Note: the PDK is modified. The flow below ran on IHP SG13G2 with a modified .lib file, in which the cells' delays, pin capacitances and power were randomly rescaled. The results are therefore not those of the original IHP SG13G2. The other PDK files (.lef, .gds, wire RC) are unchanged.

## src/rtl/ps2_key_receiver_if.sv

```systemverilog
// PS/2 keyboard pins in, decoded key / error strobes out.
// Latency: n/a (signal bundle only).
// Backpressure: none; key_valid and frame_err are single-cycle strobes.
// Ports: ps2_clk/ps2_data (raw, asynchronous keyboard pins), key_ascii (held key),
//        key_valid (update strobe), frame_err (bad or abandoned frame strobe).
interface ps2_key_receiver_if;
    logic       ps2_clk;
    logic       ps2_data;
    logic [7:0] key_ascii;
    logic       key_valid;
    logic       frame_err;

    // Driver side: the keyboard model / upstream pins.
    modport master (
        output ps2_clk,
        output ps2_data,
        input  key_ascii,
        input  key_valid,
        input  frame_err
    );

    // Receiver side.
    modport slave (
        input  ps2_clk,
        input  ps2_data,
        output key_ascii,
        output key_valid,
        output frame_err
    );
endinterface

```

## src/rtl/ps2_key_receiver.sv

```systemverilog
// PS/2 set-2 receiver: filters ps2_clk, deserializes frames, maps f/c/s make codes to ASCII.
// Latency: key_valid / frame_err one clk after the filtered ps2_clk falling edge of the stop bit.
// Backpressure: none; the keyboard cannot be stalled, consumers must take the strobes as they come.
// Ports: clk, rst_n (async active-low), bus (slave modport: ps2_clk, ps2_data in;
//        key_ascii, key_valid, frame_err out).
module ps2_key_receiver #(
    parameter int FILTER_LEN     = 8,
    parameter int TIMEOUT_CYCLES = 100000
) (
    input  logic                 clk,
    input  logic                 rst_n,
    ps2_key_receiver_if.slave    bus
);

    localparam int FW = (FILTER_LEN > 1) ? $clog2(FILTER_LEN) : 1;
    localparam int TW = (TIMEOUT_CYCLES > 1) ? $clog2(TIMEOUT_CYCLES) : 1;
    localparam logic [FW-1:0] FILT_MAX = FW'(FILTER_LEN - 1);
    localparam logic [TW-1:0] TO_MAX   = TW'(TIMEOUT_CYCLES - 1);

    typedef enum logic [1:0] {
        ST_IDLE,
        ST_DATA,
        ST_PARITY,
        ST_STOP
    } state_t;

    // Synchronizers idle high, matching the released PS/2 lines.
    logic          clk_s1_q, clk_s2_q;
    logic          dat_s1_q, dat_s2_q;
    logic          filt_clk_q;
    logic [FW-1:0] filt_cnt_q;
    logic          fall_edge;

    state_t        state_q;
    logic [7:0]    shift_q;
    logic [2:0]    bit_cnt_q;
    logic          par_q;
    logic [TW-1:0] to_cnt_q;
    logic          brk_q, ext_q;
    logic [7:0]    key_ascii_q;
    logic          key_valid_q;
    logic          frame_err_q;

    logic          parity_ok;
    logic          map_hit_d;
    logic [7:0]    map_ascii_d;

    always_ff @(posedge clk or negedge rst_n) begin
        if (!rst_n) begin
            clk_s1_q <= 1'b1;
            clk_s2_q <= 1'b1;
            dat_s1_q <= 1'b1;
            dat_s2_q <= 1'b1;
        end else begin
            clk_s1_q <= bus.ps2_clk;
            clk_s2_q <= clk_s1_q;
            dat_s1_q <= bus.ps2_data;
            dat_s2_q <= dat_s1_q;
        end
    end

    // Glitch filter: the level only flips after FILTER_LEN consecutive
    // synchronized samples disagree with it; any agreeing sample restarts the count.
    always_ff @(posedge clk or negedge rst_n) begin
        if (!rst_n) begin
            filt_clk_q <= 1'b1;
            filt_cnt_q <= '0;
        end else if (clk_s2_q != filt_clk_q) begin
            if (filt_cnt_q == FILT_MAX) begin
                filt_clk_q <= clk_s2_q;
                filt_cnt_q <= '0;
            end else begin
                filt_cnt_q <= filt_cnt_q + 1'b1;
            end
        end else begin
            filt_cnt_q <= '0;
        end
    end

    // High in the one cycle whose clock edge moves the filtered clock 1->0.
    assign fall_edge = filt_clk_q & ~clk_s2_q & (filt_cnt_q == FILT_MAX);

    // Odd parity across the eight data bits plus the parity bit.
    assign parity_ok = ^{shift_q, par_q};

    always_comb begin
        map_hit_d   = 1'b1;
        map_ascii_d = 8'h00;
        case (shift_q)
            8'h2B:   map_ascii_d = 8'h66;
            8'h21:   map_ascii_d = 8'h63;
            8'h1B:   map_ascii_d = 8'h73;
            default: map_hit_d   = 1'b0;
        endcase
    end

    always_ff @(posedge clk or negedge rst_n) begin
        if (!rst_n) begin
            state_q     <= ST_IDLE;
            shift_q     <= '0;
            bit_cnt_q   <= '0;
            par_q       <= 1'b0;
            to_cnt_q    <= '0;
            brk_q       <= 1'b0;
            ext_q       <= 1'b0;
            key_ascii_q <= 8'h00;
            key_valid_q <= 1'b0;
            frame_err_q <= 1'b0;
        end else begin
            key_valid_q <= 1'b0;
            frame_err_q <= 1'b0;
            if (state_q == ST_IDLE) begin
                to_cnt_q <= '0;
                if (fall_edge) begin
                    if (!dat_s2_q) begin
                        state_q   <= ST_DATA;
                        bit_cnt_q <= '0;
                    end else begin
                        frame_err_q <= 1'b1;
                    end
                end
            end else if (fall_edge) begin
                to_cnt_q <= '0;
                case (state_q)
                    ST_DATA: begin
                        shift_q   <= {dat_s2_q, shift_q[7:1]};
                        bit_cnt_q <= bit_cnt_q + 1'b1;
                        if (bit_cnt_q == 3'd7) begin
                            state_q <= ST_PARITY;
                        end
                    end
                    ST_PARITY: begin
                        par_q   <= dat_s2_q;
                        state_q <= ST_STOP;
                    end
                    default: begin
                        state_q <= ST_IDLE;
                        if (dat_s2_q && parity_ok) begin
                            if (shift_q == 8'hF0) begin
                                brk_q <= 1'b1;
                            end else if (shift_q == 8'hE0) begin
                                ext_q <= 1'b1;
                            end else if (brk_q || ext_q) begin
                                // Break or extended key: swallow the code that follows the prefix.
                                brk_q <= 1'b0;
                                ext_q <= 1'b0;
                            end else if (map_hit_d) begin
                                key_ascii_q <= map_ascii_d;
                                key_valid_q <= 1'b1;
                            end
                        end else begin
                            frame_err_q <= 1'b1;
                        end
                    end
                endcase
            end else if (to_cnt_q == TO_MAX) begin
                // Keyboard went quiet mid-frame: drop it and any pending prefix.
                state_q     <= ST_IDLE;
                to_cnt_q    <= '0;
                brk_q       <= 1'b0;
                ext_q       <= 1'b0;
                frame_err_q <= 1'b1;
            end else begin
                to_cnt_q <= to_cnt_q + 1'b1;
            end
        end
    end

    assign bus.key_ascii = key_ascii_q;
    assign bus.key_valid = key_valid_q;
    assign bus.frame_err = frame_err_q;

endmodule

```

## src/flat_wrapper.sv

```systemverilog
// flat-port wrapper written by rule: the top's interface ports become plain ports
module ps2_key_receiver_flat 
#(
    parameter int FILTER_LEN     = 8,
    parameter int TIMEOUT_CYCLES = 100000
)
  (clk, rst_n, bus_ps2_clk, bus_ps2_data, bus_key_ascii, bus_key_valid, bus_frame_err);
  ps2_key_receiver_if bus_i ();
  input  logic clk;
  input  logic rst_n;
  input wire logic [$bits(bus_i.ps2_clk)-1:0] bus_ps2_clk;
  input wire logic [$bits(bus_i.ps2_data)-1:0] bus_ps2_data;
  output wire logic [$bits(bus_i.key_ascii)-1:0] bus_key_ascii;
  output wire logic [$bits(bus_i.key_valid)-1:0] bus_key_valid;
  output wire logic [$bits(bus_i.frame_err)-1:0] bus_frame_err;
  assign bus_i.ps2_clk = bus_ps2_clk;
  assign bus_i.ps2_data = bus_ps2_data;
  assign bus_key_ascii = bus_i.key_ascii;
  assign bus_key_valid = bus_i.key_valid;
  assign bus_frame_err = bus_i.frame_err;
  ps2_key_receiver #(.FILTER_LEN(FILTER_LEN), .TIMEOUT_CYCLES(TIMEOUT_CYCLES)) u_core (.clk(clk), .rst_n(rst_n), .bus(bus_i));
endmodule
```

## config.mk

```make
export PLATFORM = ihp-sg13g2
export DESIGN_NAME = ps2_key_receiver_flat
export DESIGN_NICKNAME = d
export VERILOG_FILES = /design/src/rtl/ps2_key_receiver_if.sv /design/src/rtl/ps2_key_receiver.sv /design/src/flat_wrapper.sv
export SDC_FILE = /design/constraint.sdc
export NUM_CORES = 1
export LEC_CHECK = 0
export CAP_MARGIN = 25
export CORE_MARGIN = 18
export CORE_UTILIZATION = 55
export CTS_CLUSTER_SIZE = 4
export DETAILED_ROUTE_END_ITERATION = 10
export DONT_BUFFER_PORTS = 1
export GPL_ROUTABILITY_DRIVEN = 0
export LIB_FILES = /design/modified/sg13g2_stdcell_typ_1p20V_25C.lib
export PLACE_DENSITY = 0.77
export RECOVER_POWER = 100
export REMOVE_ABC_BUFFERS = 1
export SYNTH_ARGS = -nofsm -noshare
export SYNTH_HDL_FRONTEND = slang
export SYNTH_SLANG_ARGS = --single-unit
```

## constraint.sdc

```tcl
create_clock -name clk -period 1.8 [get_ports clk]
set_input_delay 0.27 -clock clk [delete_from_list [all_inputs] [get_ports clk]]
set_output_delay 0.27 -clock clk [all_outputs]
set_load 0.01 [all_outputs]
```

## ihp-sg13g2_excerpts/config.mk

```make
# Excerpt of ihp-sg13g2/config.mk
# A value set with ?= is a default, which the design's own settings replace.
export DONT_USE_CELLS += \
sg13g2_lgcp_1 \
sg13g2_sighold \
sg13g2_slgcp_1 \
sg13g2_dfrbp_2
export IO_PLACER_V ?= Metal2
export IO_PLACER_H ?= Metal3
export CORE_MARGIN ?= 17.5
export PLACE_DENSITY ?= 0.65
export MIN_ROUTING_LAYER    ?= Metal2
export MAX_ROUTING_LAYER    ?= Metal5
```

## ihp-sg13g2_excerpts/tech.lef

```lef
# Excerpt of ihp-sg13g2/lef/sg13g2_tech.lef
LAYER Metal2
  TYPE ROUTING ;
  DIRECTION VERTICAL ;
  PITCH 0.48 ;
  WIDTH 0.20 ;
END Metal2
LAYER Metal3
  TYPE ROUTING ;
  DIRECTION HORIZONTAL ;
  PITCH 0.42 ;
  WIDTH 0.20 ;
END Metal3
LAYER Metal4
  TYPE ROUTING ;
  DIRECTION VERTICAL ;
  PITCH 0.48 ;
  WIDTH 0.20 ;
END Metal4
LAYER Metal5
  TYPE ROUTING ;
  DIRECTION HORIZONTAL ;
  PITCH 0.42 ;
  WIDTH 0.20 ;
END Metal5
# Excerpt of ihp-sg13g2/lef/sg13g2_stdcell.lef
SITE CoreSite
  CLASS CORE ;
  SIZE 0.48 BY 3.78 ;
END CoreSite
```

## ihp-sg13g2_excerpts/setRC.tcl

```tcl
# Excerpt of ihp-sg13g2/setRC.tcl
# Resistance in kohm and capacitance in pF, per um of wire. Final timing uses extracted values instead.
set_layer_rc -layer Metal2 -resistance 2.53519E-03 -capacitance 1.69121E-04
set_layer_rc -layer Metal3 -resistance 1.54329E-03 -capacitance 1.82832E-04
set_layer_rc -layer Metal4 -resistance 6.31424E-04 -capacitance 1.66454E-04
set_layer_rc -layer Metal5 -resistance 6.84051E-04 -capacitance 8.57431E-05
set_wire_rc -signal -resistance 2.07259E-03 -capacitance 1.73072E-04
set_wire_rc -clock -resistance 2.48603E-03 -capacitance 1.44812E-04
```

## ihp-sg13g2_excerpts/modified/cells.lib

```liberty
/* Modified .lib (not the original IHP SG13G2 values) */
/* Excerpt of the modified library that the flow read. Cells: for some kinds of gate, the type with
   the most instances after synthesis (run 1). Some cells of the worst setup path after layout (run
   1) are included. Delay tables are given for some arcs of that path, cut to the rows and columns
   near its slews and loads. Where several tables fit an arc's edges, the slowest sets its delay;
   tables that set no delay on this path are left out. Further tables are examples, with their first
   few index points only. Other cells, attributes and tables are omitted. */
/* /design/modified/sg13g2_stdcell_typ_1p20V_25C.lib (modified) */
library (sg13g2_stdcell_typ_1p20V_25C) {
  delay_model : table_lookup;
  capacitive_load_unit (1,pf);
  leakage_power_unit : "1pW";
  time_unit : "1ns";
  voltage_unit : "1V";
  nom_voltage : 1.2;
  power_lut_template (POWER_7x7ds1) {
    variable_1 : input_transition_time;
    variable_2 : total_output_net_capacitance;
  }
  lu_table_template (TIMING_DELAY_7x7ds1) {
    variable_1 : input_net_transition;
    variable_2 : total_output_net_capacitance;
  }
  power_lut_template (passive_POWER_7x1ds1) {
    variable_1 : input_transition_time;
  }
  cell (sg13g2_a21oi_1) {
    area : 9.072;
    cell_leakage_power : 133.938;
    pin (Y) {
      direction : "output";
      function : "!((A1*A2)+B1)";
      max_capacitance : 0.3;
    }
    pin (A1) {
      direction : "input";
      capacitance : 0.00274267;
      rise_capacitance : 0.00271719;
      fall_capacitance : 0.00276815;
    }
    pin (A2) {
      direction : "input";
      capacitance : 0.00277504;
      rise_capacitance : 0.0028172;
      fall_capacitance : 0.00273288;
    }
    pin (B1) {
      direction : "input";
      capacitance : 0.00261924;
      rise_capacitance : 0.00268341;
      fall_capacitance : 0.00255509;
    }
  }
  cell (sg13g2_a221oi_1) {
    area : 14.5152;
    pin (Y) {
      direction : "output";
      function : "!((A1*A2)+(B1*B2)+C1)";
      max_capacitance : 0.3;
      timing () {
        related_pin : "B1";
        timing_sense : negative_unate;
        timing_type : combinational;
        when : "(A1 * !A2 * B2 * !C1)";
        cell_rise (TIMING_DELAY_7x7ds1) {
          index_1 ("0.0186, 0.0966, 0.174");
          index_2 ("0.001, 0.0234");
          values ( \
            "0.104979, 0.325855", \
            "0.134316, 0.358545", \
            "0.155745, 0.387109" \
          );
        }
      }
    }
    pin (A1) {
      direction : "input";
      capacitance : 0.00269956;
      rise_capacitance : 0.00267654;
      fall_capacitance : 0.00272258;
    }
    pin (A2) {
      direction : "input";
      capacitance : 0.00273225;
      rise_capacitance : 0.00277619;
      fall_capacitance : 0.00268831;
    }
    pin (B1) {
      direction : "input";
      capacitance : 0.00266132;
      rise_capacitance : 0.00265375;
      fall_capacitance : 0.00266889;
    }
    pin (B2) {
      direction : "input";
      capacitance : 0.00274874;
      rise_capacitance : 0.00280758;
      fall_capacitance : 0.00268991;
    }
    pin (C1) {
      direction : "input";
      capacitance : 0.00259887;
      rise_capacitance : 0.00266937;
      fall_capacitance : 0.00252837;
    }
  }
  cell (sg13g2_and2_1) {
    area : 9.072;
    cell_leakage_power : 191.278;
    pin (X) {
      direction : "output";
      function : "(A*B)";
      max_capacitance : 0.3;
      timing () {
        related_pin : "A";
        timing_sense : positive_unate;
        timing_type : combinational;
        cell_rise (TIMING_DELAY_7x7ds1) {
          index_1 ("0.0186, 0.0966");
          index_2 ("0.001, 0.0234, 0.039");
          values ( \
            "0.0543639, 0.110767, 0.146604", \
            "0.0807595, 0.137961, 0.173735" \
          );
        }
      }
    }
    pin (A) {
      direction : "input";
      capacitance : 0.0029748;
      rise_capacitance : 0.00297691;
      fall_capacitance : 0.00297267;
    }
    pin (B) {
      direction : "input";
      capacitance : 0.00296726;
      rise_capacitance : 0.00302971;
      fall_capacitance : 0.00290481;
    }
  }
  cell (sg13g2_buf_1) {
    area : 7.2576;
    cell_leakage_power : 81.6346;
    pin (X) {
      direction : "output";
      function : "A";
      max_capacitance : 0.3;
      timing () {
        related_pin : "A";
        timing_sense : positive_unate;
        timing_type : combinational;
        cell_rise (TIMING_DELAY_7x7ds1) {
          index_1 ("0.0186, 0.0966, 0.174");
          index_2 ("0.001, 0.0234, 0.039");
          values ( \
            "0.0397607, 0.092252, 0.127113", \
            "0.0663794, 0.119382, 0.1543", \
            "0.0830304, 0.136623, 0.171474" \
          );
        }
      }
    }
    pin (A) {
      direction : "input";
      capacitance : 0.00255763;
      rise_capacitance : 0.00259078;
      fall_capacitance : 0.00252448;
    }
  }
  cell (sg13g2_dfrbpq_1) {
    area : 48.9888;
    cell_leakage_power : 428.833;
    pin (Q) {
      direction : "output";
      function : "IQ";
      max_capacitance : 0.3;
      timing () {
        related_pin : "CLK";
        timing_sense : non_unate;
        timing_type : rising_edge;
        cell_rise (TIMING_DELAY_7x7ds1) {
          index_1 ("0.0186, 0.0966");
          index_2 ("0.001, 0.0234, 0.039");
          values ( \
            "0.167254, 0.237065, 0.283413", \
            "0.207455, 0.277881, 0.324353" \
          );
        }
      }
    }
    pin (CLK) {
      direction : "input";
      capacitance : 0.00268659;
      rise_capacitance : 0.00288027;
      fall_capacitance : 0.00246063;
      internal_power () {
        rise_power (passive_POWER_7x1ds1) {
          index_1 ("0.0186, 0.0966");
          values ( \
            "0.00839557, 0.00810198" \
          );
        }
      }
    }
    pin (D) {
      direction : "input";
      capacitance : 0.00137703;
      rise_capacitance : 0.00136724;
      fall_capacitance : 0.00138683;
    }
    pin (RESET_B) {
      direction : "input";
      capacitance : 0.00493406;
      rise_capacitance : 0.00494369;
      fall_capacitance : 0.00492603;
    }
    ff (IQ,IQN) {
      clear : "RESET_B'";
      clocked_on : "CLK";
      next_state : "D";
    }
  }
  cell (sg13g2_inv_1) {
    area : 5.4432;
    cell_leakage_power : 75.6038;
    pin (Y) {
      direction : "output";
      function : "!(A)";
      max_capacitance : 0.3;
      timing () {
        related_pin : "A";
        timing_sense : negative_unate;
        timing_type : combinational;
        cell_rise (TIMING_DELAY_7x7ds1) {
          index_1 ("0.0186, 0.0966");
          index_2 ("0.001, 0.0234, 0.039");
          values ( \
            "0.0261172, 0.107819, 0.162734", \
            "0.0505884, 0.161771, 0.218874" \
          );
        }
      }
    }
    pin (A) {
      direction : "input";
      capacitance : 0.00275275;
      rise_capacitance : 0.00280243;
      fall_capacitance : 0.00270308;
    }
  }
  cell (sg13g2_mux2_1) {
    area : 18.144;
    cell_leakage_power : 165.047;
    pin (X) {
      direction : "output";
      function : "(!S*A0)+(S*A1)";
      max_capacitance : 0.3;
      timing () {
        related_pin : "S";
        timing_sense : positive_unate;
        timing_type : combinational;
        when : "(!A0 * A1)";
        cell_rise (TIMING_DELAY_7x7ds1) {
          index_1 ("0.0966, 0.174, 0.3294");
          index_2 ("0.001, 0.0234");
          values ( \
            "0.149706, 0.241935", \
            "0.180464, 0.274152", \
            "0.226134, 0.323022" \
          );
        }
      }
    }
    pin (A0) {
      direction : "input";
      capacitance : 0.00344788;
      rise_capacitance : 0.00350053;
      fall_capacitance : 0.00339522;
    }
    pin (A1) {
      direction : "input";
      capacitance : 0.00357692;
      rise_capacitance : 0.00362936;
      fall_capacitance : 0.00352448;
    }
    pin (S) {
      direction : "input";
      capacitance : 0.00626238;
      rise_capacitance : 0.00631977;
      fall_capacitance : 0.006205;
    }
  }
  cell (sg13g2_nand2_1) {
    area : 7.2576;
    cell_leakage_power : 70.6837;
    pin (Y) {
      direction : "output";
      function : "!(A*B)";
      max_capacitance : 0.3;
    }
    pin (A) {
      direction : "input";
      capacitance : 0.00352083;
      rise_capacitance : 0.00357172;
      fall_capacitance : 0.00346995;
    }
    pin (B) {
      direction : "input";
      capacitance : 0.00363331;
      rise_capacitance : 0.00377716;
      fall_capacitance : 0.00348944;
    }
  }
  cell (sg13g2_nand3_1) {
    area : 9.072;
    pin (Y) {
      direction : "output";
      function : "!(A*B*C)";
      max_capacitance : 0.3;
      timing () {
        related_pin : "C";
        timing_sense : negative_unate;
        timing_type : combinational;
        cell_fall (TIMING_DELAY_7x7ds1) {
          index_1 ("0.0186, 0.0966");
          index_2 ("0.001, 0.0234");
          values ( \
            "0.078297, 0.263743", \
            "0.113563, 0.306555" \
          );
        }
      }
    }
    pin (A) {
      direction : "input";
      capacitance : 0.00351332;
      rise_capacitance : 0.0035572;
      fall_capacitance : 0.00346944;
    }
    pin (B) {
      direction : "input";
      capacitance : 0.00367158;
      rise_capacitance : 0.00380019;
      fall_capacitance : 0.00354297;
    }
    pin (C) {
      direction : "input";
      capacitance : 0.00363459;
      rise_capacitance : 0.00378231;
      fall_capacitance : 0.00348687;
    }
  }
  cell (sg13g2_nor2_1) {
    area : 7.2576;
    cell_leakage_power : 98.679;
    pin (Y) {
      direction : "output";
      function : "!(A+B)";
      max_capacitance : 0.3;
      timing () {
        related_pin : "A";
        timing_sense : negative_unate;
        timing_type : combinational;
        cell_rise (TIMING_DELAY_7x7ds1) {
          index_1 ("0.0186, 0.0966, 0.174");
          index_2 ("0.001, 0.0234");
          values ( \
            "0.0440453, 0.181563", \
            "0.0688911, 0.214242", \
            "0.0823914, 0.242756" \
          );
        }
      }
      internal_power () {
        related_pin : "B";
        rise_power (POWER_7x7ds1) {
          index_1 ("0.0186, 0.0966");
          index_2 ("0.001, 0.0234, 0.039");
          values ( \
            "0.00143851, 0.00170757, 0.00170918", \
            "0.00138479, 0.00154445, 0.00156732" \
          );
        }
      }
    }
    pin (A) {
      direction : "input";
      capacitance : 0.00279743;
      rise_capacitance : 0.00277121;
      fall_capacitance : 0.00282365;
    }
    pin (B) {
      direction : "input";
      capacitance : 0.00268554;
      rise_capacitance : 0.00275335;
      fall_capacitance : 0.00261771;
    }
  }
  cell (sg13g2_o21ai_1) {
    area : 9.072;
    cell_leakage_power : 129.173;
    pin (Y) {
      direction : "output";
      function : "!((A1+A2)*B1)";
      max_capacitance : 0.3;
      timing () {
        related_pin : "A1";
        timing_sense : negative_unate;
        timing_type : combinational;
        cell_rise (TIMING_DELAY_7x7ds1) {
          index_1 ("0.0186, 0.0966");
          index_2 ("0.001, 0.0234");
          values ( \
            "0.0909044, 0.304133", \
            "0.129674, 0.348204" \
          );
        }
      }
    }
    pin (A1) {
      direction : "input";
      capacitance : 0.00377614;
      rise_capacitance : 0.00387988;
      fall_capacitance : 0.00367239;
    }
    pin (A2) {
      direction : "input";
      capacitance : 0.00374147;
      rise_capacitance : 0.00395084;
      fall_capacitance : 0.0035321;
    }
    pin (B1) {
      direction : "input";
      capacitance : 0.00359479;
      rise_capacitance : 0.00369557;
      fall_capacitance : 0.003494;
    }
  }
  cell (sg13g2_or2_1) {
    area : 9.072;
    cell_leakage_power : 88.4691;
    pin (X) {
      direction : "output";
      function : "(A+B)";
      max_capacitance : 0.3;
      timing () {
        related_pin : "A";
        timing_sense : positive_unate;
        timing_type : combinational;
        cell_rise (TIMING_DELAY_7x7ds1) {
          index_1 ("0.0186, 0.0966, 0.174");
          index_2 ("0.001, 0.0234, 0.039");
          values ( \
            "0.047348, 0.102766, 0.13925", \
            "0.0785655, 0.134424, 0.170952", \
            "0.0986975, 0.155286, 0.19178" \
          );
        }
      }
    }
    pin (A) {
      direction : "input";
      capacitance : 0.002765;
      rise_capacitance : 0.00275442;
      fall_capacitance : 0.00277557;
    }
    pin (B) {
      direction : "input";
      capacitance : 0.00257277;
      rise_capacitance : 0.00263084;
      fall_capacitance : 0.0025147;
    }
  }
  cell (sg13g2_tielo) {
    area : 7.2576;
    cell_leakage_power : 70.5746;
    pin (L_LO) {
      direction : "output";
      function : "0";
    }
  }
  cell (sg13g2_xnor2_1) {
    area : 14.5152;
    cell_leakage_power : 144.128;
    pin (Y) {
      direction : "output";
      function : "!(A^B)";
      max_capacitance : 0.3;
      timing () {
        related_pin : "B";
        timing_sense : non_unate;
        timing_type : combinational;
        cell_rise (TIMING_DELAY_7x7ds1) {
          index_1 ("0.0966, 0.174, 0.3294");
          index_2 ("0.001, 0.0234");
          values ( \
            "0.103352, 0.296226", \
            "0.127666, 0.343181", \
            "0.160575, 0.425382" \
          );
        }
      }
      internal_power () {
        related_pin : "B";
        rise_power (POWER_7x7ds1) {
          index_1 ("0.0186, 0.0966");
          index_2 ("0.001, 0.0234");
          values ( \
            "0.00731829, 0.00728787", \
            "0.00700807, 0.00715311" \
          );
        }
      }
    }
    pin (A) {
      direction : "input";
      capacitance : 0.00742076;
      rise_capacitance : 0.00746457;
      fall_capacitance : 0.00737695;
    }
    pin (B) {
      direction : "input";
      capacitance : 0.00671657;
      rise_capacitance : 0.00674469;
      fall_capacitance : 0.00668845;
    }
  }
}
```

# results with the modified .lib
After elaboration in Yosys (flattened, before gate mapping)

Index checks and enable logic that the tools add are counted.
Widths: inputs -> output; s select.

Bitwise operators: 8
Reduce and logical (&&, ||, !) cells: 16
Add/subtract/negate cells: 3
Eq/ne operators: 20
Muxes and demuxes: 46

Operator list:

| cell                  | count |
|---|---|
| $mux 17               | 3 |
| $mux 1                | 28 |
| $mux 3                | 7 |
| $pmux 7 s3            | 1 |
| $add 17x1->17 const B | 1 |
| $eq 17x17->1 const B  | 1 |
| $eq 8x6->1 const B    | 2 |
| $eq 8x8->1 const B    | 2 |
| $mux 2                | 6 |
| $reduce_and 6->1      | 2 |
| $ne 3x3->1 const B    | 3 |
| $reduce_and 3->1      | 3 |
| $reduce_xor 9->1      | 1 |
| $eq 8x5->1 const B    | 1 |
| $ne 2x2->1 const B    | 4 |
| $reduce_and 8->1      | 1 |
| $add 3x1->3 const B   | 2 |
| $eq 3x3->1 const B    | 2 |
| $not 1->1             | 6 |
| $ne 4x4->1 const B    | 1 |
| $pmux 2 s2            | 1 |
| $reduce_and 4->1      | 1 |
| $reduce_bool 2->1     | 2 |
| $reduce_or 3->1       | 1 |
| 10 further kinds      | 11 |

Flip-flop bits (word level): 51
Bits of input ports: 4
Word-level logic and storage cells: 109

Depth between registers and ports, before layout

Gate-level depths: netlist (run 1).

Word-level depth: 11
Depth in mapped cells: 7
Mapped depth without buffers: 6

Worst setup path after synthesis (run 1)

No wires, ideal clock.

Path kind: register to register
From: reg u_core.to_cnt_q[0]
To: reg u_core.to_cnt_q[16]
Stages on the path, launching flop included: 7
Period minus slack after synthesis: 1710 ps
Setup time: 132 ps
Path slack: 90 ps
Data required time: 1668 ps
Arrival: 1578 ps
Cell sequence: dfrbpq_1 > and4_2 > nand4_1 > nor4_2 > nand4_1 > xor2_1 > nor2_2

Longest elaborated chain between the ends: 4
Elaborated cells on any way between the ends: 5

Ends and longest elaborated chain:

| item                                                 | line                                             | source |
|---|---|---|
| from (decl)                                          | ps2_key_receiver.sv:38                           | `logic [TW-1:0] to_cnt_q;` |
| from (signal assigned)                               | ps2_key_receiver.sv:164                          | `to_cnt_q <= to_cnt_q + 1'b1;` |
| $add 17x1->17 / $eq 17x17->1 (equally long branches) | ps2_key_receiver.sv:164, ps2_key_receiver.sv:156 |  |
| $mux 17 *                                            | ps2_key_receiver.sv:156                          | `end else if (to_cnt_q == TO_MAX) begin` |
| $mux 17 *                                            | ps2_key_receiver.sv:122                          | `end else if (fall_edge) begin` |
| $mux 17 *                                            | ps2_key_receiver.sv:112                          | `if (state_q == ST_IDLE) begin` |

Mark *: on every way between the ends. The rest lies on a longest branch, timed or not.
A chain may end at the register's enable or synchronous reset.

Worst setup path after layout (run 1)

From: reg u_core.shift_q[6]
To: reg u_core.brk_q

Longest elaborated chain between the ends: 5
Elaborated cells on any way between the ends: 12

Ends and longest elaborated chain:

| item                   | line                    | source |
|---|---|---|
| from (decl)            | ps2_key_receiver.sv:35  | `logic [7:0] shift_q;` |
| from (signal assigned) | ps2_key_receiver.sv:126 | `shift_q <= {dat_s2_q, shift_q[7:1]};` |
| $eq 8x8->1             | ps2_key_receiver.sv:139 | `if (shift_q == 8'hF0) begin` |
| $mux 1                 | ps2_key_receiver.sv:139 |  |
| $mux 1                 | ps2_key_receiver.sv:138 | `if (dat_s2_q && parity_ok) begin` |
| $mux 1                 | ps2_key_receiver.sv:124 | `case (state_q)` |
| $mux 1                 | ps2_key_receiver.sv:122 |  |
| to (signal assigned)   | ps2_key_receiver.sv:140 | `brk_q <= 1'b1;` |
| to (signal assigned)   | ps2_key_receiver.sv:145 | `brk_q <= 1'b0;` |
| to (signal assigned)   | ps2_key_receiver.sv:160 | `brk_q <= 1'b0;` |
| to (decl)              | ps2_key_receiver.sv:39  | `logic brk_q, ext_q;` |

Parallel ways exist; a longest one is shown, timed or not. The select of a mux whose other input is x is not followed.

Cells and area after synthesis (run 1), for the excerpt's cell types

Instances and area:

| cell type        | count | area of all instances (um2) |
|---|---|---|
| dfrbpq_1         | 47    | 2302.5 |
| nor2_1           | 33    | 239.5 |
| nand2_1          | 16    | 116.1 |
| xnor2_1          | 14    | 203.2 |
| o21ai_1          | 14    | 127.0 |
| inv_1            | 14    | 76.2 |
| mux2_1           | 9     | 163.3 |
| nand3_1          | 9     | 81.6 |
| buf_1            | 7     | 50.8 |
| and2_1           | 5     | 45.4 |
| a21oi_1          | 4     | 36.3 |
| or2_1            | 4     | 36.3 |
| a221oi_1         | 2     | 29.0 |
| tielo            | 1     | 7.3 |
| other types (14) | 46    | 553.3 |
| total            | 225   | 4067.8 |

Cell delays on the worst setup path of the routed design (run 1)

With extracted wires. A load is pins plus wire; the timer also models wire resistance, so a delay can differ from the table's value at that load.

Path kind: register to register
Launch clock arrival: 0.1797 ns

Arc by arc:

| cell type | timing arc | edge in and out | input wire delay (ns) | input slew (ns) | load (pF) | cell delay (ns) | arrival at the output (ns) |
|---|---|---|---|---|---|---|---|
| dfrbpq_1  | CLK -> Q   | rise -> rise    | 0.0000                | 0.0360          | 0.0213    | 0.2395          | 0.4192 |
| xor2_1    | A -> X     | rise -> rise    | 0.0001                | 0.1001          | 0.0081    | 0.2081          | 0.6274 |
| xnor2_1   | A -> Y     | rise -> rise    | 0.0000                | 0.1354          | 0.0075    | 0.1846          | 0.8121 |
| xnor2_1   | B -> Y     | rise -> rise    | 0.0000                | 0.1484          | 0.0190    | 0.2866          | 1.0987 |
| mux2_1    | S -> X     | rise -> rise    | 0.0001                | 0.2711          | 0.0122    | 0.2567          | 1.3555 |
| nand3_1   | C -> Y     | rise -> fall    | 0.0001                | 0.0858          | 0.0054    | 0.1468          | 1.5023 |
| a221oi_1  | B1 -> Y    | fall -> rise    | 0.0000                | 0.1193          | 0.0036    | 0.1669          | 1.6693 |

Arrival: 1.6693 ns
Data required time: 1.8191 ns
Path slack: 0.1498 ns

# results with the modified .lib
==> impl_metrics.py, run 1 <==
metrics = {
    "outcome": {
        "status": "completed",
    },
    "clock_network": {
        "post_cts_resized": 0,
        "clk_pin_slew_ns": 0.04,
        "cts_buffer_depth": 2,
        "insertion_delay_ns": 0.18,
        "cts_setup_buffers": 0,
        "cts.htree.levels": 3,
        "clock_sinks": 47,
        "cts_root_buffer": "buf_4",
        "cts_tree": "done",
        "cts_hold_buf": 0,
        "numCtsBuffers": 9,
    },
    "power_and_ir_drop": {
        "switching_power_uw": 288,
        "p_clk_share_pct": 23.5,
        "p_leak_uw": 0.224,
        "power_frac_comb_pct": 4.9,
        "power_density_mw_per_mm2": 382,
        "power_frac_seq_pct": 71.6,
        "ir_worst_vdd_uv": 2700,
        "switching_share_pct": 17.9,
        "p_int_uw": 1320,
    },
    "setup_path": {
        "setup.worst_path.end_class": "flop",
        "critPathSlowestCell": "xnor2_1",
        "crit_path_max_fanout": 4,
        "slowest_delay_ns": 0.29,
        "worstPathCellList": "xor2_1, xnor2_1, xnor2_1, mux2_1, nand3_1, a221oi_1",
        "cp_data_required_time_ns": 1.82,
        "worstPathArrival_ns": 1.67,
        "worst-setup-path-type": "flop to flop",
        "cp-start-kind": "flop",
        "path_common_cell": "xnor2_1",
    },
    "job": {
        "cap_violations": 0,
    },
    "sta": {
        "slew_headroom_pct": 81.5,
        "setup_viol": 0,
        "period_needed_ns": 1.65,
        "rsz0062_at_grt": "no",
        "fanout_violations": 0,
        "drv_slew": 0,
        "period_share_pct": 91.7,
        "skew_ns": 0.00374,
        "worst_pin_slew_ns": 0.464,
        "fin_tns_setup_ns": 0,
        "hold_viol_final": 0,
        "clock.fmax_mhz": 606,
        "whs_ns": 0.144,
    },
    "route": {
        "vias": 1460,
        "drc_errors": 0,
        "viasPerCell": 6.11,
        "wl_um": 5030,
        "drtPass1Iterations": 4,
        "ant_nets": 0,
        "drt_iter0_drc": 78,
        "wire_per_inst_um": 21.1,
    },
    "floorplanning": {
        "die_area_mm2": 0.0149,
        "io_pins": 14,
        "die_w_um": 122,
        "core_mm2": 0.00711,
        "initial_utilization_pct": 57.3,
        "core.rowCount": 22,
        "die_h_um": 122,
        "tap-cell-count": 0,
    },
    "cells_and_area": {
        "antenna_cells": 0,
        "area_growth_pct": 3.75,
        "nNetsFinal": 244,
        "final_common_cell": "dfrbpq_1",
        "postLayoutCellArea_mm2": 0.00422,
        "fill_cells": 368,
        "layout_common_cells": "dfrbpq_1, nor2_1, nand2_1, inv_1",
        "drive_gt1_share_pct": 4.18,
    },
    "synthesis": {
        "yosysTopAreaCell": "dfrbpq_1",
        "syn-cell-area_mm2": 0.00407,
        "synthCells": 225,
        "ys_top_cells_by_area": "dfrbpq_1, nor2_1, xnor2_1",
        "synth.distinct_cells": 28,
        "avgSynthCellArea_um2": 18.1,
        "synth_seq_cells": 47,
        "seq_area_frac_synth_pct": 56.6,
        "synth_top_area_share_pct": 56.6,
        "yosysWarnings": 1,
    },
    "place": {
        "place_area_mm2": 0.00410,
        "dp_hpwl_um": 3660,
        "numPortBuffers": 0,
    },
    "grt": {
        "grt_max_degree": 48,
        "track_usage_pct": 5.40,
        "grt_pass1_wl_um": 8780,
        "grt_pass1_vias": 1494,
        "overflow": 0,
        "antenna_found_initial": 0,
    },
    "min_path": {
        "hold_class": "input port to flop",
    },
}
power groups by stage:
| stage | clock (µW) | combinational [µW] | sequential, µW |
|---|---|---|---|
| final | 378 | 78.7 | 1150 |
| after CTS | 390 | 80.1 | 1150 |
| after detailed placement | 0 | 80.3 | 1160 |
| after global routing | 425 | 89.8 | 1160 |
| after floorplan | 0 | 55.8 | 1160 |
| after global placement | 0 | 77.5 | 1160 |
worst paths after layout:
path                                               start                      endpoint  slack [ns]  cells after the start
max                        u_core.shift_q[6]$_DFFE_PN0P_      u_core.brk_q$_DFFE_PN0P_        0.15                      6
min                                          bus_ps2_clk     u_core.clk_s1_q$_DFF_PN1_        0.14                      1
max reg2reg                u_core.shift_q[6]$_DFFE_PN0P_      u_core.brk_q$_DFFE_PN0P_        0.15                      6
min reg2reg                    u_core.dat_s1_q$_DFF_PN1_     u_core.dat_s2_q$_DFF_PN1_        0.21                      0
max in group asynchronous                          rst_n      u_core.brk_q$_DFFE_PN0P_        1.55                      0
min in group asynchronous                          rst_n  u_core.to_cnt_q[1]$_DFF_PN0_        0.20                      0
kinds of logic (layout without fill, tap and decap cells):
kind of cell	after synthesis	count (layout)	synth area share (%)
AND/OR/NAND/NOR	98	98	21.2
other	1	2	0.178
buffers and inverters	21	34	3.12
multiplexers	9	9	4.01
XOR/XNOR	27	27	9.63
AO/OA/AOI/OAI	22	22	5.26
flip-flops	47	47	56.6
cells in the mapped netlist:
cell and count:
xnor2_1 14, tielo 1, nand4_1 5, nor3_1 6, nor2_2 1, o21ai_1 14
a221oi_1 2, nor4_2 1, a22oi_1 2, nor2b_1 1, nand3_1 9, nand2b_1 7
inv_1 14, and2_1 5, a21oi_1 4, xor2_1 13, nor4_1 3, and4_2 1
nor2_1 33, nand3b_1 1, or4_1 2, and3_1 2, mux2_1 9, dfrbpq_1 47
buf_1 7, nand2_1 16, or2_1 4, or3_1 1
metrics by stage:
stage	cells	setup slack (ns)	utilization, %	total power (µW)
global placement	229	0.251	57.8	1240
floorplan	219	0.0903	-	1220
global route	239	0.0516	59.4	1670
finish	239	0.150	59.4	1610
detailed placement	229	0.186	57.8	1240
CTS	239	0.171	59.7	1620
worst max-delay path: cells and delay by family, from the launching register on:
family,cells,cell delay [ns]
xor+xnor,3,0.68
flops,1,0.24
simple gates,1,0.15
mux,1,0.26
compound gates,1,0.17
per-layer routing:
metal   GRT usage, %  share of wire, %  routed length [µm]  vias to the layer above
Metal1             -                 -                   -                      816
Metal2          13.9                56                2820                      632
Metal3          8.32                43                2180                       12
Metal4             0              0.72                  36                        0
Metal5             0                 0                   0                        -
flip-flops by register name, indices dropped and copies added (netlist names), 2 cells and up:
signal	flops
u_core.bit_cnt_q	3
u_core.state_q	2
u_core.bus.key_ascii	4
u_core.shift_q	8
u_core.to_cnt_q	17
u_core.filt_cnt_q	3
cell type report:
type | instances | area [µm²] | share of cell area (%)
repair buffers | 10 | 72.6 | 1.72
tie cells | 2 | 14.5 | 0.344
multi-input cells | 156 | 1620 | 38.3
inverters | 14 | 76.2 | 1.81
clock buffers | 9 | 131 | 3.10
flip-flops and latches | 47 | 2300 | 54.6
clock inverters | 1 | 5.44 | 0.129
Note: power is estimated with default switching activity, not from simulation.
==> inputs of run 2 (changes only) <==
--- a/config.mk
+++ b/config.mk
@@ -14,8 +14,8 @@
 export GPL_ROUTABILITY_DRIVEN = 0
 export LIB_FILES = /design/modified/sg13g2_stdcell_typ_1p20V_25C.lib
 export PLACE_DENSITY = 0.77
-export RECOVER_POWER = 100
 export REMOVE_ABC_BUFFERS = 1
+export SLEW_MARGIN = 25
 export SYNTH_ARGS = -nofsm -noshare
 export SYNTH_HDL_FRONTEND = slang
 export SYNTH_SLANG_ARGS = --single-unit
# results with the modified .lib
==> run 2 against run 1 <==
Worst hold slack barely moved. Die area did not move. Non-clock buffer count did not move. Setup slack improved by 0.0017 ns. Core utilization rose by 0.28 points. Total power barely moved. First-iteration DRC count rose by 13%. Critical path type unchanged.
==> impl_metrics.py, run 2 (same netlist as run 1, synthesis figures left out) <==
metrics = {
    "outcome": {
        "status": "completed",
    },
    "power_and_ir_drop": {
        "power_density_mw_per_mm2": 379,
        "power_uw": 1610,
        "switching_power_uw": 286,
        "ir_worst_vdd_uv": 2690,
        "power_frac_seq_pct": 71.7,
        "p_leak_uw": 0.223,
        "p_int_uw": 1320,
        "p_clk_share_pct": 23.4,
        "switching_share_pct": 17.8,
        "power_frac_comb_pct": 4.9,
    },
    "sta": {
        "period_share_pct": 91.6,
        "drv_slew": 0,
        "setup_viol": 0,
        "hold_viol_final": 0,
        "slew_headroom_pct": 81.2,
        "worst_pin_slew_ns": 0.472,
        "fanout_violations": 0,
        "setup_slack_ns": 0.151,
        "skew_ns": 0.00389,
        "fin_tns_setup_ns": 0,
        "period_needed_ns": 1.65,
        "rsz0062_at_grt": "no",
        "clock.fmax_mhz": 607,
    },
    "clock_network": {
        "cts_setup_buffers": 0,
        "clock_sinks": 47,
        "numCtsBuffers": 9,
        "cts_tree": "done",
        "cts_buffer_depth": 2,
        "post_cts_resized": 0,
        "cts_hold_buf": 0,
        "clk_pin_slew_ns": 0.04,
        "insertion_delay_ns": 0.18,
        "cts_root_buffer": "buf_4",
        "cts.htree.levels": 3,
    },
    "setup_path": {
        "cp-start-kind": "flop",
        "worst-setup-path-type": "flop to flop",
        "cp-startpoint": "u_core.shift_q[6]$_DFFE_PN0P_",
        "crit_path_max_fanout": 4,
        "reg2reg_from": "u_core.shift_q[6]$_DFFE_PN0P_",
        "worstPathArrival_ns": 1.67,
        "cp_data_required_time_ns": 1.82,
        "setup.worst_path.end_class": "flop",
    },
    "route": {
        "wl_um": 5040,
        "drtPass1Iterations": 4,
        "vias": 1454,
        "ant_nets": 0,
        "wire_per_inst_um": 21.1,
        "viasPerCell": 6.08,
        "drc_errors": 0,
        "drt_iter0_drc": 88,
    },
    "cells_and_area": {
        "drive_gt1_share_pct": 5.44,
        "largest_register_ffs": 17,
        "top_register": "u_core.to_cnt_q",
        "fill_cells": 366,
        "nNetsFinal": 244,
        "final_cell_count_no_fill": 239,
        "layout_common_cells": "dfrbpq_1, nor2_1, nand2_1, inv_1",
        "seq_area_mm2": 0.00230,
        "area_growth_pct": 4.24,
        "final_common_cell": "dfrbpq_1",
        "antenna_cells": 0,
        "multi_input_area_mm2": 0.00163,
        "final_core_util_pct": 59.7,
    },
    "grt": {
        "antenna_found_initial": 0,
        "overflow": 0,
        "grt_max_degree": 48,
        "grt_pass1_wl_um": 8780,
        "grt_pass1_vias": 1494,
        "track_usage_pct": 5.40,
    },
    "place": {
        "numPortBuffers": 0,
        "dp_slack_ns": 0.186,
        "dp_hpwl_um": 3660,
        "dp.cells": 229,
    },
    "floorplanning": {
        "die_area_mm2": 0.0149,
        "io_pins": 14,
        "core_mm2": 0.00711,
        "initial_utilization_pct": 57.3,
        "die_w_um": 122,
        "die_h_um": 122,
        "tap-cell-count": 0,
        "core.rowCount": 22,
    },
    "min_path": {
        "worstHoldStart": "bus_ps2_clk",
        "hold_class": "input port to flop",
    },
    "job": {
        "cap_violations": 0,
    },
}
-- run 2: changes by cell type in the layout (fill, tap and decap cells not counted) --
cell    delta
and4_1     -1
and4_2     +1
buf_1      -1
buf_4      +1
nor4_1     -1
nor4_2     +1
-- run 2: layer usage --
| metal | routed length, µm | GRT usage [%] |
|---|---|---|
| Metal2 | 2820 | 13.9 |
| Metal3 | 2200 | 8.32 |
| Metal4 | 22 | 0 |
| Metal5 | 0 | 0 |
-- run 2: worst paths after layout --
kind,slack (ns),to,cells past startpoint
worst min register to register,0.21,u_core.dat_s2_q$_DFF_PN1_,0
worst max register to register,0.15,u_core.brk_q$_DFFE_PN0P_,6
worst min-delay path,0.14,u_core.clk_s1_q$_DFF_PN1_,1
max in group asynchronous,1.55,u_core.brk_q$_DFFE_PN0P_,0
worst max-delay path,0.15,u_core.brk_q$_DFFE_PN0P_,6
min in group asynchronous,0.20,u_core.to_cnt_q[1]$_DFF_PN0_,0
-- run 2: area by class of cell --
| cell class | count | share of cell area [%] |
|---|---|---|
| Sequential cell | 47 | 54.3 |
| Multi-Input combinational cell | 156 | 38.5 |
| Clock buffer | 9 | 3.08 |
| Timing Repair Buffer | 10 | 1.88 |
| Inverter | 14 | 1.80 |
| Tie cell | 2 | 0.342 |
| Clock inverter | 1 | 0.128 |
-- run 2: power by group through the flow --
stage | registers (µW) | clock network (µW) | logic [µW]
global route | 1160 | 425 | 89.8
global placement | 1160 | 0 | 77.5
detailed placement | 1160 | 0 | 80.3
finish | 1150 | 377 | 78.9
floorplan | 1160 | 0 | 55.8
CTS | 1150 | 390 | 80.1
-- run 2: critical path, cell delays in order, from the launching register on --
cell      delay (ns)
dfrbpq_1        0.24
xor2_1          0.21
xnor2_1         0.18
xnor2_1         0.28
mux2_1          0.26
nand3_1         0.15
a221oi_1        0.17
-- run 2: metrics by stage --
stage                     hold WS, ns  instance area [µm²]
final                           0.144                 4240
after global routing            0.121                 4240
after CTS                       0.133                 4240
after detailed placement        0.201                 4100
after global placement          0.199                 4100
after floorplan                 0.197                 4020
==> inputs of run 3 (changes only) <==
--- a/config.mk
+++ b/config.mk
@@ -7,13 +7,13 @@
 export LEC_CHECK = 0
 export CAP_MARGIN = 25
 export CORE_MARGIN = 18
-export CORE_UTILIZATION = 55
+export CORE_UTILIZATION = 65
 export CTS_CLUSTER_SIZE = 4
 export DETAILED_ROUTE_END_ITERATION = 10
 export DONT_BUFFER_PORTS = 1
 export GPL_ROUTABILITY_DRIVEN = 0
 export LIB_FILES = /design/modified/sg13g2_stdcell_typ_1p20V_25C.lib
-export PLACE_DENSITY = 0.77
+export PLACE_DENSITY = 0.85
 export REMOVE_ABC_BUFFERS = 1
 export SLEW_MARGIN = 25
 export SYNTH_ARGS = -nofsm -noshare
==> constraint.sdc (replaced) <==
create_clock -name clk -period 2.1 [get_ports clk]
set_input_delay 0.315 -clock clk [delete_from_list [all_inputs] [get_ports clk]]
set_output_delay 0.315 -clock clk [all_outputs]
set_load 0.01 [all_outputs]
# results with the modified .lib
==> run 3 against run 2 <==
Die area decreased by 11%. Sequential share of layout area increased by 0.37 points. Flip-flop and latch count unchanged. Critical path depth unchanged. Clock skew increased by 0.0024 ns. Total power decreased by 14%. Critical endpoint is now u_core.bus.key_ascii[2]$_DFFE_PN0P_. Highest routed layer unchanged. Critical path type unchanged. Clock power decreased by 15%. Combinational power decreased by 13%. Largest cell class unchanged. Sequential power decreased by 14%.
==> impl_metrics.py, run 3 (same netlist as run 1, synthesis figures left out) <==
metrics = {
    "route": {
        "vias": 1463,
        "drc_errors": 0,
        "wire_per_inst_um": 20.7,
        "wl_um": 4880,
        "drt_iter0_drc": 85,
        "wl_metal4_um": 81,
        "drtPass1Iterations": 4,
        "viasPerCell": 6.20,
        "route.metal3.wl_um": 2100,
        "wl_metal2_um": 2690,
        "ant_nets": 0,
    },
    "grt": {
        "antenna_found_initial": 0,
        "overflow": 0,
        "grt_pass1_wl_um": 8520,
        "track_usage_pct": 5.91,
        "grt_pass1_vias": 1503,
        "grt_max_degree": 48,
    },
    "sta": {
        "skew_ns": 0.00626,
        "worst_pin_slew_ns": 0.513,
        "whs_ns": 0.193,
        "slew_headroom_pct": 79.5,
        "fanout_violations": 0,
        "fin_tns_setup_ns": 0,
        "setup_slack_ns": 0.347,
        "period_share_pct": 83.5,
        "clock.fmax_mhz": 571,
        "drv_slew": 0,
        "rsz0062_at_grt": "no",
        "setup_viol": 0,
        "period_needed_ns": 1.75,
        "hold_viol_final": 0,
    },
    "floorplanning": {
        "die_w_um": 115,
        "core.rowCount": 20,
        "tap-cell-count": 0,
        "die_h_um": 115,
        "initial_utilization_pct": 68.4,
        "core_mm2": 0.00595,
        "io_pins": 14,
        "die_area_mm2": 0.0133,
    },
    "clock_network": {
        "cts.htree.levels": 3,
        "clock_sinks": 47,
        "numCtsBuffers": 9,
        "insertion_delay_ns": 0.18,
        "cts_hold_buf": 0,
        "cts_setup_buffers": 0,
        "clk_pin_slew_ns": 0.03,
        "post_cts_resized": 0,
        "cts_root_buffer": "buf_4",
        "cts_tree": "done",
        "cts_buffer_depth": 2,
    },
    "power_and_ir_drop": {
        "power_density_mw_per_mm2": 328,
        "power_frac_seq_pct": 71.7,
        "p_leak_uw": 0.142,
        "switching_power_uw": 246,
        "ir_worst_vdd_uv": 2680,
        "p_int_uw": 1130,
        "switching_share_pct": 17.8,
        "p_clk_share_pct": 23.3,
        "power_frac_comb_pct": 5.0,
    },
    "setup_path": {
        "worstPathArrival_ns": 1.80,
        "crit_path_max_fanout": 4,
        "worst-setup-path-type": "flop to flop",
        "setup.worst_path.end_class": "flop",
        "slowest_delay_ns": 0.39,
        "cp-start-kind": "flop",
        "cp_data_required_time_ns": 2.15,
        "worstPathCellList": "xor2_1, xnor2_1, xnor2_1, inv_1, nand4_1, mux2_1",
        "r2r_setup_slack_ns": 0.35,
        "critPathSlowestCell": "nand4_1",
        "path_common_cell": "xnor2_1",
    },
    "cells_and_area": {
        "area_growth_pct": 3.52,
        "fill_cells": 259,
        "nNetsFinal": 241,
        "largest_register_ffs": 17,
        "final_core_util_pct": 70.8,
        "drive_gt1_share_pct": 5.08,
        "layout_common_cells": "dfrbpq_1, nor2_1, nand2_1, inv_1",
        "top_register": "u_core.to_cnt_q",
        "antenna_cells": 0,
        "final_common_cell": "dfrbpq_1",
    },
    "place": {
        "dp_hpwl_um": 3540,
        "dp_slack_ns": 0.363,
        "numPortBuffers": 0,
    },
    "min_path": {
        "hold_class": "input port to flop",
    },
    "job": {
        "cap_violations": 0,
    },
    "outcome": {
        "status": "completed",
    },
}
run 3: cell types whose count changed in the layout (fill, tap and decap cells not counted), sizes merged:
cell and change:
buf -3
run 3: layout make-up:
| cell class | count | area (µm²) | share of cell area (%) |
|---|---|---|---|
| multi-input cells | 156 | 1630 | 38.7 |
| clock buffers | 9 | 131 | 3.10 |
| tie cells | 2 | 14.5 | 0.345 |
| inverters | 14 | 76.2 | 1.81 |
| flip-flops and latches | 47 | 2300 | 54.7 |
| repair buffers | 7 | 50.8 | 1.21 |
| clock inverters | 1 | 5.44 | 0.129 |
run 3: per-stage QoR:
step | instance area (µm²) | total power [µW] | instances
after global placement | 4080 | 1060 | 226
after detailed placement | 4080 | 1070 | 226
after floorplan | 4020 | 1040 | 219
after global routing | 4210 | 1440 | 236
final | 4210 | 1380 | 236
after CTS | 4210 | 1390 | 236
run 3: critical path, delay by kind of cell (launching register included):
| kind | cells | cell delay, ns |
|---|---|---|
| xor gates and xnor gates | 3 | 0.62 |
| buffers and inverters | 1 | 0.09 |
| and+or+nand+nor | 1 | 0.39 |
| muxes | 1 | 0.29 |
| DFF | 1 | 0.24 |
run 3: path summary, 6_finish.rpt:
path                                               start                                   to  cells past startpoint
setup / recovery           u_core.shift_q[6]$_DFFE_PN0P_  u_core.bus.key_ascii[2]$_DFFE_PN0P_                      6
hold / removal                               bus_ps2_clk            u_core.clk_s1_q$_DFF_PN1_                      1
setup reg to reg           u_core.shift_q[6]$_DFFE_PN0P_  u_core.bus.key_ascii[2]$_DFFE_PN0P_                      6
hold reg to reg                u_core.dat_s1_q$_DFF_PN1_            u_core.dat_s2_q$_DFF_PN1_                      0
max in group asynchronous                          rst_n       u_core.bus.frame_err$_DFF_PN0_                      0
min in group asynchronous                          rst_n         u_core.to_cnt_q[2]$_DFF_PN0_                      0
run 3: routing by layer:
layer | global-route usage (%) | up-vias | share of wire [%]
Metal4 | 0 | 0 | 1.7
Metal3 | 9.17 | 17 | 43
Metal5 | 0 | - | 0
Metal2 | 15.2 | 640 | 55
Metal1 | - | 806 | -
run 3: power by group through the flow:
stage | combinational (µW) | sequential [µW] | clock (µW)
after floorplan | 47.8 | 996 | 0
after global placement | 67.0 | 997 | 0
after detailed placement | 67.6 | 999 | 0
after CTS | 67.8 | 989 | 334
after global routing | 78.6 | 993 | 365
final | 68.4 | 990 | 321
